File: config.mk
export PLATFORM = asap7
export DESIGN_NAME = id_ex_stage
export DESIGN_NICKNAME = d
export VERILOG_FILES = /design/src/rtl/pipeline_pkg.sv /design/src/rtl/load_use_detect.sv /design/src/rtl/id_ex_stage.sv
export SDC_FILE = /design/constraint.sdc
export NUM_CORES = 1
export LEC_CHECK = 0
export BUFFER_PORTS_ARGS = -buffer_cell BUFx2_ASAP7_75t_R
export CORE_MARGIN = 1
export CORE_UTILIZATION = 49
export CORNER = TC
export DETAILED_ROUTE_END_ITERATION = 8
export GPL_TIMING_DRIVEN = 0
export PLACE_DENSITY = 0.77
export REMOVE_ABC_BUFFERS = 1
export SYNTH_ARGS = -nofsm -noshare
export SYNTH_HDL_FRONTEND = slang
export SYNTH_SLANG_ARGS = --single-unit
File: constraint.sdc
# times in ps, capacitances in fF
create_clock -name clk -period 350 [get_ports clk]
set_input_delay 70 -clock clk [delete_from_list [all_inputs] [get_ports clk]]
set_output_delay 70 -clock clk [all_outputs]
set_load 2 [all_outputs]
File: src/rtl/pipeline_pkg.sv
// Shared definitions for the five-stage MIPS pipeline: field widths, ALU
// opcodes, control bundle with its bubble value, and ID/EX FSM states.
package pipeline_pkg;

  localparam int REG_W    = 5;
  localparam int DATA_W   = 32;
  localparam int ALU_OP_W = 4;

  localparam logic [ALU_OP_W-1:0] ALU_ADD  = 4'd0;
  localparam logic [ALU_OP_W-1:0] ALU_SUB  = 4'd1;
  localparam logic [ALU_OP_W-1:0] ALU_AND  = 4'd2;
  localparam logic [ALU_OP_W-1:0] ALU_OR   = 4'd3;
  localparam logic [ALU_OP_W-1:0] ALU_SLT  = 4'd4;
  localparam logic [ALU_OP_W-1:0] ALU_MULT = 4'd5;
  localparam logic [ALU_OP_W-1:0] ALU_DIV  = 4'd6;

  // Decoded control carried from ID into EX.
  typedef struct packed {
    logic reg_write;
    logic mem_read;
    logic mem_write;
    logic mem_to_reg;
    logic alu_src;
    logic multi;
  } ctrl_t;

  // A bubble never writes a register, touches memory or starts a multi-cycle op.
  localparam ctrl_t CTRL_BUBBLE = '0;

  typedef enum logic {
    ST_IDLE = 1'b0,
    ST_BUSY = 1'b1
  } state_e;

endpackage

File: src/rtl/load_use_detect.sv
// Load-use hazard compare: a load in EX whose destination feeds the
// instruction currently in ID. Pure combinational so it can be reused for
// other in-ID hazard checks.
module load_use_detect
  import pipeline_pkg::*;
(
  input  logic             ex_valid_i,
  input  logic             ex_mem_read_i,
  input  logic [REG_W-1:0] ex_rd_i,
  input  logic             id_valid_i,
  input  logic [REG_W-1:0] id_rs_i,
  input  logic [REG_W-1:0] id_rt_i,
  output logic             load_use_o
);

  // $0 is hard-wired zero, so a load targeting it never creates a dependency.
  assign load_use_o = ex_valid_i & ex_mem_read_i & (ex_rd_i != '0) & id_valid_i &
                      ((ex_rd_i == id_rs_i) | (ex_rd_i == id_rt_i));

endmodule

File: src/rtl/id_ex_stage.sv
// ID/EX pipeline register. Owns the stall/bubble decisions for the front of
// the pipe and sequences multi-cycle EX operations (MULT/DIV).
module id_ex_stage
  import pipeline_pkg::*;
#(
  parameter int MULT_CYCLES = 4,
  parameter int ALU_OP_W    = pipeline_pkg::ALU_OP_W
) (
  input  logic                clk,
  input  logic                rst_n,
  input  logic                id_valid,
  input  logic [REG_W-1:0]    id_rs,
  input  logic [REG_W-1:0]    id_rt,
  input  logic [REG_W-1:0]    id_rd,
  input  logic [DATA_W-1:0]   id_rs_data,
  input  logic [DATA_W-1:0]   id_rt_data,
  input  logic [DATA_W-1:0]   id_imm,
  input  logic                id_reg_write,
  input  logic                id_mem_read,
  input  logic                id_mem_write,
  input  logic                id_mem_to_reg,
  input  logic                id_alu_src,
  input  logic                id_multi,
  input  logic [ALU_OP_W-1:0] id_alu_op,
  input  logic                flush,
  output logic                stall_if_id,
  output logic                ex_valid,
  output logic [REG_W-1:0]    ex_rs,
  output logic [REG_W-1:0]    ex_rt,
  output logic [REG_W-1:0]    ex_rd,
  output logic [DATA_W-1:0]   ex_rs_data,
  output logic [DATA_W-1:0]   ex_rt_data,
  output logic [DATA_W-1:0]   ex_imm,
  output logic                ex_reg_write,
  output logic                ex_mem_read,
  output logic                ex_mem_write,
  output logic                ex_mem_to_reg,
  output logic                ex_alu_src,
  output logic                ex_multi,
  output logic [ALU_OP_W-1:0] ex_alu_op,
  output logic                ex_done,
  output logic                ex_busy
);

  localparam int              CNT_W    = $clog2(MULT_CYCLES);
  localparam logic [CNT_W-1:0] CNT_LAST = CNT_W'(MULT_CYCLES - 1);

  typedef struct packed {
    logic                valid;
    logic [REG_W-1:0]    rs;
    logic [REG_W-1:0]    rt;
    logic [REG_W-1:0]    rd;
    logic [DATA_W-1:0]   rs_data;
    logic [DATA_W-1:0]   rt_data;
    logic [DATA_W-1:0]   imm;
    ctrl_t               ctrl;
    logic [ALU_OP_W-1:0] alu_op;
  } ex_reg_t;

  ex_reg_t          ex_q, ex_d, id_pkt;
  state_e           state_q, state_d;
  logic [CNT_W-1:0] cnt_q, cnt_d;
  logic             load_use;
  logic             last_cycle;

  load_use_detect u_load_use_detect (
    .ex_valid_i    (ex_q.valid),
    .ex_mem_read_i (ex_q.ctrl.mem_read),
    .ex_rd_i       (ex_q.rd),
    .id_valid_i    (id_valid),
    .id_rs_i       (id_rs),
    .id_rt_i       (id_rt),
    .load_use_o    (load_use)
  );

  // Pack the ID fields; an empty ID slot becomes an all-zero bubble.
  always_comb begin
    // NOTE: every always_comb output gets a default first so no path can infer a latch.
    id_pkt = '0;
    if (id_valid) begin
      id_pkt.valid           = 1'b1;
      id_pkt.rs              = id_rs;
      id_pkt.rt              = id_rt;
      id_pkt.rd              = id_rd;
      id_pkt.rs_data         = id_rs_data;
      id_pkt.rt_data         = id_rt_data;
      id_pkt.imm             = id_imm;
      id_pkt.ctrl.reg_write  = id_reg_write;
      id_pkt.ctrl.mem_read   = id_mem_read;
      id_pkt.ctrl.mem_write  = id_mem_write;
      id_pkt.ctrl.mem_to_reg = id_mem_to_reg;
      id_pkt.ctrl.alu_src    = id_alu_src;
      id_pkt.ctrl.multi      = id_multi;
      id_pkt.alu_op          = id_alu_op;
    end
  end

  // A multi-cycle op spends its first EX cycle with the FSM still in IDLE,
  // so the final cycle is the one where BUSY has counted up to CNT_LAST.
  assign last_cycle  = (state_q == ST_BUSY) && (cnt_q == CNT_LAST);
  assign ex_done     = ex_q.valid & (~ex_q.ctrl.multi | last_cycle) & ~flush;
  assign ex_busy     = ex_q.valid & ex_q.ctrl.multi & ~ex_done;
  assign stall_if_id = ~flush & (ex_busy | load_use);

  // EX register next value: flush > busy hold > load-use bubble > capture ID.
  always_comb begin
    ex_d = id_pkt;
    if (flush) begin
      ex_d = '0;
    end else if (ex_busy) begin
      ex_d = ex_q;
    end else if (load_use) begin
      ex_d = '0;
    end
  end

  // Multi-cycle sequencer next state; flush abandons any op in flight.
  always_comb begin
    state_d = state_q;
    cnt_d   = cnt_q;
    if (flush) begin
      state_d = ST_IDLE;
      cnt_d   = '0;
    end else begin
      unique case (state_q)
        ST_IDLE: begin
          if (ex_q.valid && ex_q.ctrl.multi) begin
            state_d = ST_BUSY;
            cnt_d   = CNT_W'(1);
          end
        end
        ST_BUSY: begin
          if (cnt_q == CNT_LAST) begin
            state_d = ST_IDLE;
            cnt_d   = '0;
          end else begin
            cnt_d = cnt_q + 1'b1;
          end
        end
        default: begin
          state_d = ST_IDLE;
          cnt_d   = '0;
        end
      endcase
    end
  end

  // Pipeline register and FSM state; reset aborts any op in flight.
  always_ff @(posedge clk or negedge rst_n) begin
    if (!rst_n) begin
      ex_q    <= '0;
      state_q <= ST_IDLE;
      cnt_q   <= '0;
    end else begin
      // NOTE: non-blocking assignments so every register samples pre-edge values.
      ex_q    <= ex_d;
      state_q <= state_d;
      cnt_q   <= cnt_d;
    end
  end

  assign ex_valid      = ex_q.valid;
  assign ex_rs         = ex_q.rs;
  assign ex_rt         = ex_q.rt;
  assign ex_rd         = ex_q.rd;
  assign ex_rs_data    = ex_q.rs_data;
  assign ex_rt_data    = ex_q.rt_data;
  assign ex_imm        = ex_q.imm;
  assign ex_reg_write  = ex_q.ctrl.reg_write;
  assign ex_mem_read   = ex_q.ctrl.mem_read;
  assign ex_mem_write  = ex_q.ctrl.mem_write;
  assign ex_mem_to_reg = ex_q.ctrl.mem_to_reg;
  assign ex_alu_src    = ex_q.ctrl.alu_src;
  assign ex_multi      = ex_q.ctrl.multi;
  assign ex_alu_op     = ex_q.alu_op;

endmodule

Word level (Yosys, flattened, before mapping)
Index checks and enable logic that the tools add are counted.
- register bits after elaboration: 125
- bits in latches: 0
- bits in writable memories: 0
- bits in read-only memories: 0
- bits of input ports: 125
- output and inout port bits: 125
- memories: 0
- add/subtract/negate cells: 1
- multiply operators: 0
- div/mod/pow operators: 0
- magnitude comparators: 0
- equal/unequal tests: 5
- shifts and indexed selects: 0
- muxes and demuxes: 12
- bitwise logic cells: 16
- reduce and logical (&&, ||, !) cells: 3
- operator list (cell ; number):
    $mux 122 ; 4
    $eq 5x5->1 ; 2
    $and 1x1->1 ; 9
    $mux 2 ; 3
    $reduce_bool 5->1 ; 1
    $not 1->1 ; 4
    $pmux 2 s2 ; 1
    $mux 1 ; 3
    $ne 3x3->1 const B ; 1
    $or 1x1->1 ; 3
    $add 2x1->2 const B ; 1
    $eq 2x2->1 const B ; 1
    $logic_and 1x1->1 ; 2
    $ne 2x2->1 const B ; 1
    $pmux 1 s2 ; 1

Depth between registers and ports, before layout
Gate-level depths: netlist (run 1).
- depth in word-level cells: 9
- gate-level depth with buffers: 6
- gate-level depth less buffers: 4

Hierarchy
From an unflattened synthesis (run 1), not the netlist that was laid out.
- cell total of the unflattened synthesis: 725
- area total of the unflattened synthesis: 100.019 µm²
- by module, submodules not included (module ; instances ; cells each ; area each (µm²) ; seq. area each (µm²)):
    id_ex_stage ; 1 ; 710 ; 97.584 ; 47.385
    load_use_detect ; 1 ; 15 ; 2.435 ; 0.000

Least setup slack after synthesis (run 1)
OpenSTA, ideal clock, no wires.
- path type: register to output
- start: register ex_q, in the netlist ex_rd[4]
- end: output stall_if_id
- arrival time: 247.6 ps
- data required time: 280.0 ps
- slack: 32.4 ps
- cell stages (with the launch flop): 7
- path buffers: 2
- cells stage by stage: DFFASRHQNx1 > XNOR2x2 > OR5x1 > AO21x2 > BUFx12f > BUFx12f > AOI21x1
- cells in the longest elaborated chain, start to end: 6
- elaborated cells between the ends (all ways): 9
- those cells by class: eq/ne (2); bitwise (6); reduce/logical (1)
- ends and longest elaborated chain (element ; RTL line ; RTL):
    start, declared ; id_ex_stage.sv:60 ; ex_reg_t ex_q, ex_d, id_pkt;
    start signal, assigned ; id_ex_stage.sv:151 ; ex_q <= '0;
    start signal, assigned ; id_ex_stage.sv:156 ; ex_q <= ex_d;
    $reduce_bool 5->1 ; load_use_detect.sv:17 ; assign load_use_o = ex_valid_i & ex_mem_read_i & (ex_rd_i != '0) & id_valid_i &
    $and 1x1->1 (2 in series) ; load_use_detect.sv:17 ;
    $and 1x1->1 * ; load_use_detect.sv:17 ;
    $or 1x1->1 * ; id_ex_stage.sv:103 ; assign stall_if_id = ~flush & (ex_busy | load_use);
    $and 1x1->1 * ; id_ex_stage.sv:103 ;
    end, declared ; id_ex_stage.sv:26 ; output logic stall_if_id,
Every way passes the cells marked *; elsewhere a longest branch is shown, timed or not.

Worst setup path after layout (run 1)
- start: register ex_q, in the netlist ex_rd[1]
- end: output stall_if_id
Same word-level chain as after synthesis.

==> metrics, run 1 <==
worst endpoint data arrival time 310 ps; number of synthesized register bits 125; nets 942; clock buffer count from CTS 17; Final Hold Viols 0; wl on M2 560 um; Cell Area, Placed 100.4 sq um; Hold Crit Class input pin to async pin; Max Fclk 2634 MHz; asr flop ratio synth 1.000; CTS Buffer Depth 2; Crit. End Element primary output; TritonRoute pass-1 iters 4; Cell Chain, Critical Path XNOR2x2 > OR5x1 > AO21x2 > AOI21x1 > BUFx3; Final Util 0.7087; HPWL Detailed 1.396 mm; Stages on worst setup path 5; crit-path max cell delay 75 ps; min Tclk post-route 379.6 ps; most frequent cells in the layout BUFx2 (252), INVx1 (126), DFFASRHQNx1 (125), TIEHIx1 (125), AO32x1 (120); synthesized area per cell 0.1691 sq um; commonest non-fill, non-tap cell in the layout BUFx2; VDD IR-drop max 0.003225 V; Die Ht 14.42 um; routed via count 6235; DR vias/cell 6.792; status finished with violations; Initial Utilization 0.5031; final period utilization 1.085; share of layout cells above drive strength 1 0.3792; Fillers 706; Remaining Overflow, GRT 0; largest net degree at the start of global routing 60; max-slew violation count 0; row cnt 45; commonest register cell after synthesis DFFASRHQNx1; CTS tree done; Final Cell Area 106.5 sq um; critical path required time 280 ps; critical path class register to primary output; DRT antenna net count 0; RSZ-0062 raised after global routing yes; CP max FO 4; Pwr Density 8267 nW/um^2; max_cap viols 0; synthesized instance count 447; Skew-Pair Late Insertion Delay 83 ps; P_leak 75.71 nW; number of global-route vias before repair 5986; Finish-stage setup viols 1; post-DR wirelength/cell 2.092 um; sequential element share of the synthesized area 0.6269; slowest stage cell, crit path DFFASRHQNx1; Sink Count 125; Core Area 150.2 sq um; diode count 0; Top delay family on crit path flip-flops; # port buffers 249; worst relative slew slack 0.6232; Syn-to-layout area delta 40.88%; Slew @ Worst Pin 120.6 ps; DRC violations left 0; CP Buf/Inv Count 1; routed wl M4 353 um; Reg2Reg Depth 6; Synth cell types 23; Iteration-0 DRC Markers 209; GRT Util Overall 0.1121; die area 207.9 sq um; CTS root buf BUFx4; startpoint types register; global-route wire length before repair 2.974 mm; Die Wd 14.42 um; final wirelength 1.920 mm; Synth warnings 1; GPL Wtd Cong 0.5730; setup slack after layout -29.61 ps; I/O pins 250; failing checks negative setup slack; clock-pin slew on the worst setup and hold paths 15 ps; clk_skew 6.038 ps; routed wl M3 865 um; Synth Cell Area 75.58 sq um; H-tree depth 4
[power breakdown]
| part | switching (mW) | total (mW) | internal [mW] | leakage [nW] |
|---|---|---|---|---|
| Clock | 0.162 | 0.462 | 0.300 | 7.76 |
| Combinational | 0.0655 | 0.125 | 0.0594 | 49.1 |
| Sequential | 0.00657 | 0.293 | 0.287 | 18.9 |
[repair_timing]
item | 4_1_cts | 5_1_grt
setup buffers | 4 | 1
pin swaps | 6 | 4
endpoints found under the setup margin | 1 | 37
gates resized for setup | 1 | 0
gates cloned | 2 | 0
hold buffers | 1 | 1
endpoints found under the hold margin | 10 | 1
[cell usage after synthesis, drive strengths merged, types with 2 or more instances]
| cell | count | area share |
|---|---|---|
| AO21 | 3 | 0.0037 |
| AND2 | 2 | 0.0023 |
| OR5 | 2 | 0.0031 |
| OA211 | 2 | 0.0031 |
| AND3 | 3 | 0.0035 |
| XNOR2 | 11 | 0.024 |
| NOR2 | 2 | 0.0023 |
| INV | 127 | 0.073 |
| OR2 | 2 | 0.0023 |
| DFFASRHQN | 125 | 0.63 |
| BUF | 40 | 0.059 |
| AO32 | 120 | 0.19 |
[worst paths after layout]
path	startpoint	end	slack, ps
worst max register to register	cnt_q[0]	ex_imm[18]	10
worst min register to register	ex_rs_data[23]	ex_rs_data[23]	67
min in group clk	id_rs_data[26]	ex_rs_data[26]	9
worst max-delay path	ex_rd[1]	stall_if_id	-30
worst min-delay path	rst_n	state_q	6
max in group asynchronous	rst_n	ex_imm[2]	257
[area by class of cell]
class | count | area (sq um) | share of cell area
clock buffers | 28 | 5.161 | 0.04847
clock inverters | 2 | 0.1750 | 0.001643
inverters | 127 | 5.570 | 0.05231
multi-input cells | 156 | 18.34 | 0.1723
flip-flops and latches | 125 | 47.39 | 0.4450
well taps | 90 | 2.624 | 0.02465
tie cells | 125 | 5.468 | 0.05135
repair buffers | 265 | 21.75 | 0.2043
[cell families (layout without fill, tap and decap cells)]
kind of cell	after synthesis	count (layout)	synth area share
buffers and inverters	167	422	0.1321
AOI/OAI and AO/OA	128	130	0.1971
DFF	125	125	0.6269
and+or+nand+nor	15	15	0.01968
xor gates and xnor gates	11	11	0.02353
other	1	125	0.0005787
[routing by layer]
metal	vias up	track usage	share of wire
M4	135	0.06972	0.18
M5	0	0.05428	0.073
M7	-	0	0
M6	0	0	0
M3	708	0.2045	0.45
M2	3206	0.2304	0.29
M1	2186	-	-
[stage by stage]
step                      power (mW)  setup TNS (ps)  hold WS (ps)  std cells  setup WS (ps)
after floorplan               0.3563          -13624         48.84        531         -111.9
after global placement        0.4145          -24450         67.75        870         -204.1
after detailed placement      0.4216          -10.27         68.03        879         -10.27
after CTS                     0.8820          -30.38         2.765        916         -30.38
after global routing          0.9052          -40.60         2.103        918         -40.60
final                         0.8803          -29.61         5.801        918         -29.61
No activity file was read; power rests on OpenSTA's default activity.
==> run 2: changes to the inputs <==
--- a/config.mk
+++ b/config.mk
@@ -6,12 +6,13 @@
 export NUM_CORES = 1
 export LEC_CHECK = 0
 export BUFFER_PORTS_ARGS = -buffer_cell BUFx2_ASAP7_75t_R
+export CAP_MARGIN = 25
 export CORE_MARGIN = 1
-export CORE_UTILIZATION = 49
+export CORE_UTILIZATION = 35
 export CORNER = TC
 export DETAILED_ROUTE_END_ITERATION = 8
 export GPL_TIMING_DRIVEN = 0
-export PLACE_DENSITY = 0.77
+export PLACE_DENSITY = 0.58
 export REMOVE_ABC_BUFFERS = 1
 export SYNTH_ARGS = -nofsm -noshare
 export SYNTH_HDL_FRONTEND = slang
==> metrics, run 2 (same netlist as run 1, synthesis figures left out) <==
Tot Pwr 0.8817 mW (+0.16%); Top delay family on crit path flip-flops; clock-pin slew on the worst setup and hold paths 15 ps (about the same); commonest non-fill, non-tap cell in the layout BUFx2; TritonRoute pass-1 iters 4 (unchanged); Cell Count, Final, Fillers Out 944 (+2.8%); sequential share of power 0.332 (about the same); CP max FO 4 (unchanged); Initial Utilization 0.3542 (-0.1488); Syn-to-layout area delta 42.69%; Skew-Pair Late Insertion Delay 83 ps (about the same); Remaining Overflow, GRT 0 (unchanged); Pwr Density 8176 nW/um^2 (-1.1%); Finish-stage setup viols 1 (unchanged); clock buffer count from CTS 17 (unchanged); max-slew violation count 0 (unchanged); worst relative slew slack 0.5790 (-0.04421); # port buffers 249 (unchanged); Die Ht 16.70 um (+16%); Die Wd 16.70 um (+16%); Iteration-0 DRC Markers 135 (-35%); Max Fclk 2470 MHz (-6.2%); row cnt 54 (+20%); dpl cells 896 (+1.9%); CTS Buffer Depth 2 (unchanged); switch share 0.2823 (+0.01642); global-route wire length before repair 3.107 mm (+4.5%); routed via count 6283 (+0.77%); CTS root buf BUFx4; final period utilization 1.157 (+0.07231); DR vias/cell 6.656 (-2.0%); internal power 0.6327 mW (-2.1%); Cell Chain, Critical Path XNOR2x2 > OR5x1 > AO21x2 > BUFx16f > AOI21x1 > BUFx3; status finished with violations; most frequent cells in the layout BUFx2 (250), INVx1 (126), DFFASRHQNx1 (125), TIEHIx1 (125), AO32x1 (120); GRT Util Overall 0.08723 (-0.02488); nets 948 (+0.64%); HPWL Detailed 1.417 mm (+1.5%); clock power share 0.526 (about the same); RR Startpoint ex_rd[4]; CP Buf/Inv Count 2 (+1); Slew @ Worst Pin 134.7 ps (+14.15 ps); RSZ-0062 raised after global routing yes; critical path required time 280 ps (about the same); Reg area 47.39 sq um (unchanged); DRC violations left 0 (unchanged); diode count 0 (unchanged); multi-input logic area 18.40 sq um (+0.32%); sw power 0.2489 mW (+6.3%); die area 278.7 sq um (+34%); Sink Count 125 (unchanged); CTS tree done; largest net degree at the start of global routing 63 (+5.0%); GPL Wtd Cong 0.5419 (-5.4%); Hold Slack 5.292 ps (-0.5091 ps); post-DR wirelength/cell 2.160 um (+3.3%); critical path class register to primary output; Worst Setup SP ex_rd[4]; setup slack after layout -54.92 ps (-25.31 ps); Final Hold Viols 0 (unchanged); DRT antenna net count 0 (unchanged); share of layout cells above drive strength 1 0.3852 (+0.005940); min Tclk post-route 404.9 ps (+25.31 ps); Crit. End Element primary output; failing checks negative setup slack; max_cap viols 0 (unchanged); Fillers 1149 (+63%); VDD IR-drop max 0.003667 V (+14%); crit-path max cell delay 72 ps (-3 ps); clk_skew 5.240 ps (-0.7982 ps); Hold Crit Class input pin to register; P_leak 77.90 nW (+2.9%); Comb pwr share 0.141 (about the same); startpoint types register; H-tree depth 4 (unchanged); worst endpoint data arrival time 335 ps (+25 ps); number of global-route vias before repair 5879 (-1.8%); final wirelength 2.039 mm (+6.2%); Core Area 213.4 sq um (+42%); slowest stage cell, crit path DFFASRHQNx1; I/O pins 250 (unchanged); hold_sp flush
-- run 2: changes by cell type in the layout (fill, tap and decap cells not counted), sizes merged --
cell and change:
BUF +4, INV +4
-- run 2: worst reg2reg max path: stages (launching register included) --
cell,delay (ps)
DFFASRHQNx1,72
XNOR2x2,42
OR5x1,51
AO21x2,32
BUFx3,23
BUFx3,21
BUFx4f,27
BUFx12f,28
AO32x1,38
-- run 2: area by class of cell --
type                       instances  area share
multi-input combinational        156      0.1706
clock inverter                     6    0.004867
tie                              125     0.05070
timing repair buffer             271      0.2085
inverter                         127     0.05218
tap                              108     0.02920
clock buffer                      26     0.04461
sequential                       125      0.4394
-- run 2: timing repair --
item,in CTS,in global routing
endpoints found under the setup margin,1,63
setup buffers,6,3
endpoints found under the hold margin,16,0
gates cloned,4,2
resized for setup,1,11
hold buffers,1,0
pin swaps,4,11
-- run 2: worst paths after layout --
check | to | slack (ps) | cells after the start
min in group asynchronous | ex_rt_data[22] | 7 | 2
max in group asynchronous | ex_imm[24] | 208 | 4
hold reg to reg | ex_imm[9] | 67 | 2
setup / recovery | stall_if_id | -55 | 6
hold / removal | state_q | 5 | 2
setup reg to reg | ex_rs_data[31] | 8 | 8
-- run 2: per-layer routing --
metal,vias up,track usage,routed length (um)
M1,2201,-,-
M3,499,0.1549,914
M4,164,0.04830,257
M7,-,0,0
M2,3419,0.1901,722
M5,0,0.04194,145
M6,0,0,0
-- run 2: through the flow --
stage                     TNS (ps)  setup slack, ps    util  area (sq um)
after floorplan             -13624           -111.9       -         76.57
after global placement      -26304           -217.8  0.4587         97.88
after detailed placement    -54.90           -54.90  0.4718         100.7
after CTS                   -59.62           -59.62  0.5022         107.1
after global routing        -69.13           -65.85  0.5055         107.8
final                       -54.92           -54.92  0.5055         107.8
-- run 2: power groups by stage --
stage / clock (mW) / sequential (mW) / combinational [mW]
4_1_cts: 0.470 / 0.293 / 0.125
5_1_grt: 0.486 / 0.294 / 0.132
6_report: 0.464 / 0.293 / 0.125
2_1_floorplan: 0 / 0.298 / 0.0582
3_3_place_gp: 0 / 0.299 / 0.117
3_5_place_dp: 0 / 0.299 / 0.123
==> run 3: changes to the inputs <==
--- a/config.mk
+++ b/config.mk
@@ -7,7 +7,7 @@
 export LEC_CHECK = 0
 export BUFFER_PORTS_ARGS = -buffer_cell BUFx2_ASAP7_75t_R
 export CAP_MARGIN = 25
-export CORE_MARGIN = 1
+export CORE_MARGIN = 3
 export CORE_UTILIZATION = 35
 export CORNER = TC
 export DETAILED_ROUTE_END_ITERATION = 8
==> metrics, run 3 (same netlist as run 1, synthesis figures left out) <==
Fillers 1105 (-3.8%); Final Cell Area 106.7 sq um (-1.1%); nets 942 (-0.63%); slowest stage cell, crit path DFFASRHQNx1; final period utilization 1.158 (+0.001253); H-tree depth 4 (unchanged); GPL Wtd Cong 0.5298 (-2.2%); Crit. End Element primary output; Finish-stage setup viols 1 (unchanged); HPWL Detailed 1.929 mm (+36%); Pwr Density 8019 nW/um^2 (-1.9%); Cell Area, Placed 100.5 sq um (-0.20%); commonest non-fill, non-tap cell in the layout BUFx2; routed via count 6153 (-2.1%); # port buffers 249 (unchanged); min Tclk post-route 405.4 ps (+0.4386 ps); CP max FO 4 (unchanged); RSZ-0062 raised after global routing yes; dpl ws -37.07 ps (+17.83 ps); Core Area 209.4 sq um (-1.9%); Final Hold Viols 0 (unchanged); GRT Util Overall 0.06775 (-0.01948); number of global-route vias before repair 5822 (-0.97%); DRT antenna net count 0 (unchanged); most frequent cells in the layout BUFx2 (250), INVx1 (126), DFFASRHQNx1 (125), TIEHIx1 (125), AO32x1 (120); row cnt 53 (-1.9%); Initial Utilization 0.3609 (+0.006684); Cell Chain, Critical Path XNOR2x2 > OR5x1 > AO21x2 > BUFx16f > AOI21x1 > BUFx3; multi-input logic area 18.31 sq um (-0.48%); DRC violations left 0 (unchanged); Sink Count 125 (unchanged); die area 428.3 sq um (+54%); largest net degree at the start of global routing 65 (+3.2%); wl on M2 726 um (+0.55%); max_cap viols 0 (unchanged); Cell Count, Final, Fillers Out 936 (-0.85%); I/O pins 250 (unchanged); startpoint types register; dpl cells 893 (-0.33%); VDD IR-drop max 0.003322 V (-9.4%); CTS Buffer Depth 2 (unchanged); max-slew violation count 0 (unchanged); status finished with violations; Max Fclk 2467 MHz (-0.11%); Hold Crit Class input pin to register; Syn-to-layout area delta 41.16%; Die Ht 20.70 um (+24%); post-DR wirelength/cell 2.656 um (+23%); worst relative slew slack 0.6617 (+0.08278); Slew @ Worst Pin 108.2 ps (-26.49 ps); routed wl M3 1.007 mm (+10%); CTS tree done; global-route wire length before repair 3.561 mm (+15%); setup slack after layout -55.36 ps (-0.4386 ps); critical path required time 280 ps (about the same); Die Wd 20.70 um (+24%); DR vias/cell 6.574 (-1.2%); Iteration-0 DRC Markers 201 (+49%); clock buffer count from CTS 17 (unchanged); clock-pin slew on the worst setup and hold paths 16 ps (about the same); P_leak 75.51 nW (-3.1%); share of layout cells above drive strength 1 0.3819 (-0.003240); clk_skew 4.613 ps (-0.6270 ps); final wirelength 2.486 mm (+22%); routed wl M4 470 um (+83%); worst endpoint data arrival time 335 ps (about the same); Remaining Overflow, GRT 0 (unchanged); Reg area 47.39 sq um (unchanged); CTS root buf BUFx4; critical path class register to primary output; TritonRoute pass-1 iters 4 (unchanged); Top delay family on crit path flip-flops; crit-path max cell delay 72 ps (about the same); Skew-Pair Late Insertion Delay 82 ps (about the same); diode count 0 (unchanged); failing checks negative setup slack; CP Buf/Inv Count 2 (unchanged)
==> run 3: final timing paths <==
check / end / cells after the start / slack, ps / startpoint
min in group asynchronous: ex_imm[27] / 2 / 16 / rst_n
setup reg to reg: ex_rt_data[30] / 5 / 16 / cnt_q[0]
max in group asynchronous: ex_rs_data[0] / 3 / 232 / rst_n
hold reg to reg: ex_rt_data[23] / 2 / 67 / ex_rt_data[23]
hold / removal: ex_rs_data[17] / 2 / 8 / id_rs_data[17]
setup / recovery: stall_if_id / 6 / -55 / ex_rd[4]
==> run 3: what timing repair did <==
action,4_1_cts,5_1_grt
hold endpoints to repair,0,5
gates resized for setup,3,3
hold buffers,0,2
pin swaps,5,5
setup buffers,5,3
gates cloned,3,0
setup endpoints to repair,1,69
==> run 3: cell type report <==
| type | instances | share of cell area |
|---|---|---|
| Sequential cell | 125 | 0.4441 |
| Clock buffer | 21 | 0.03744 |
| Tap cell | 106 | 0.02897 |
| Clock inverter | 11 | 0.009565 |
| Inverter | 127 | 0.05261 |
| Timing Repair Buffer | 266 | 0.2044 |
| Multi-Input combinational cell | 155 | 0.1716 |
| Tie cell | 125 | 0.05124 |
==> run 3: per-stage QoR <==
| step | hold WS (ps) | total power, mW | utilization | TNS (ps) |
|---|---|---|---|---|
| after floorplan | 48.84 | 0.3563 | - | -13624 |
| after global placement | 67.49 | 0.4182 | 0.4671 | -26392 |
| after detailed placement | 68.06 | 0.4240 | 0.4798 | -37.07 |
| after CTS | 1.034 | 0.8621 | 0.5083 | -57.17 |
| after global routing | 2.534 | 0.8843 | 0.5095 | -66.22 |
| final | 8.486 | 0.8556 | 0.5095 | -55.36 |
==> run 3: worst reg2reg max path, stage by stage (launching register included) <==
cell	delay, ps
DFFASRHQNx1	71
NOR3x1	34
OR3x1	48
INVx5	37
BUFx24	46
AO32x1	78
==> run 3: metal layers <==
layer / vias up / global-route usage / part of all wire
M1: 2186 / - / -
M2: 3297 / 0.1147 / 0.29
M3: 508 / 0.1150 / 0.41
M4: 158 / 0.06412 / 0.19
M5: 4 / 0.04666 / 0.11
M6: 0 / 0 / 0.0012
M7: - / 0 / 0
==> run 3: report_power, final <==
group          leakage [nW]  switching (mW)  internal, mW  total [mW]
clock                  7.11           0.188         0.249       0.438
sequential             18.9         0.00650         0.286       0.293
combinational          49.5          0.0661        0.0590       0.125
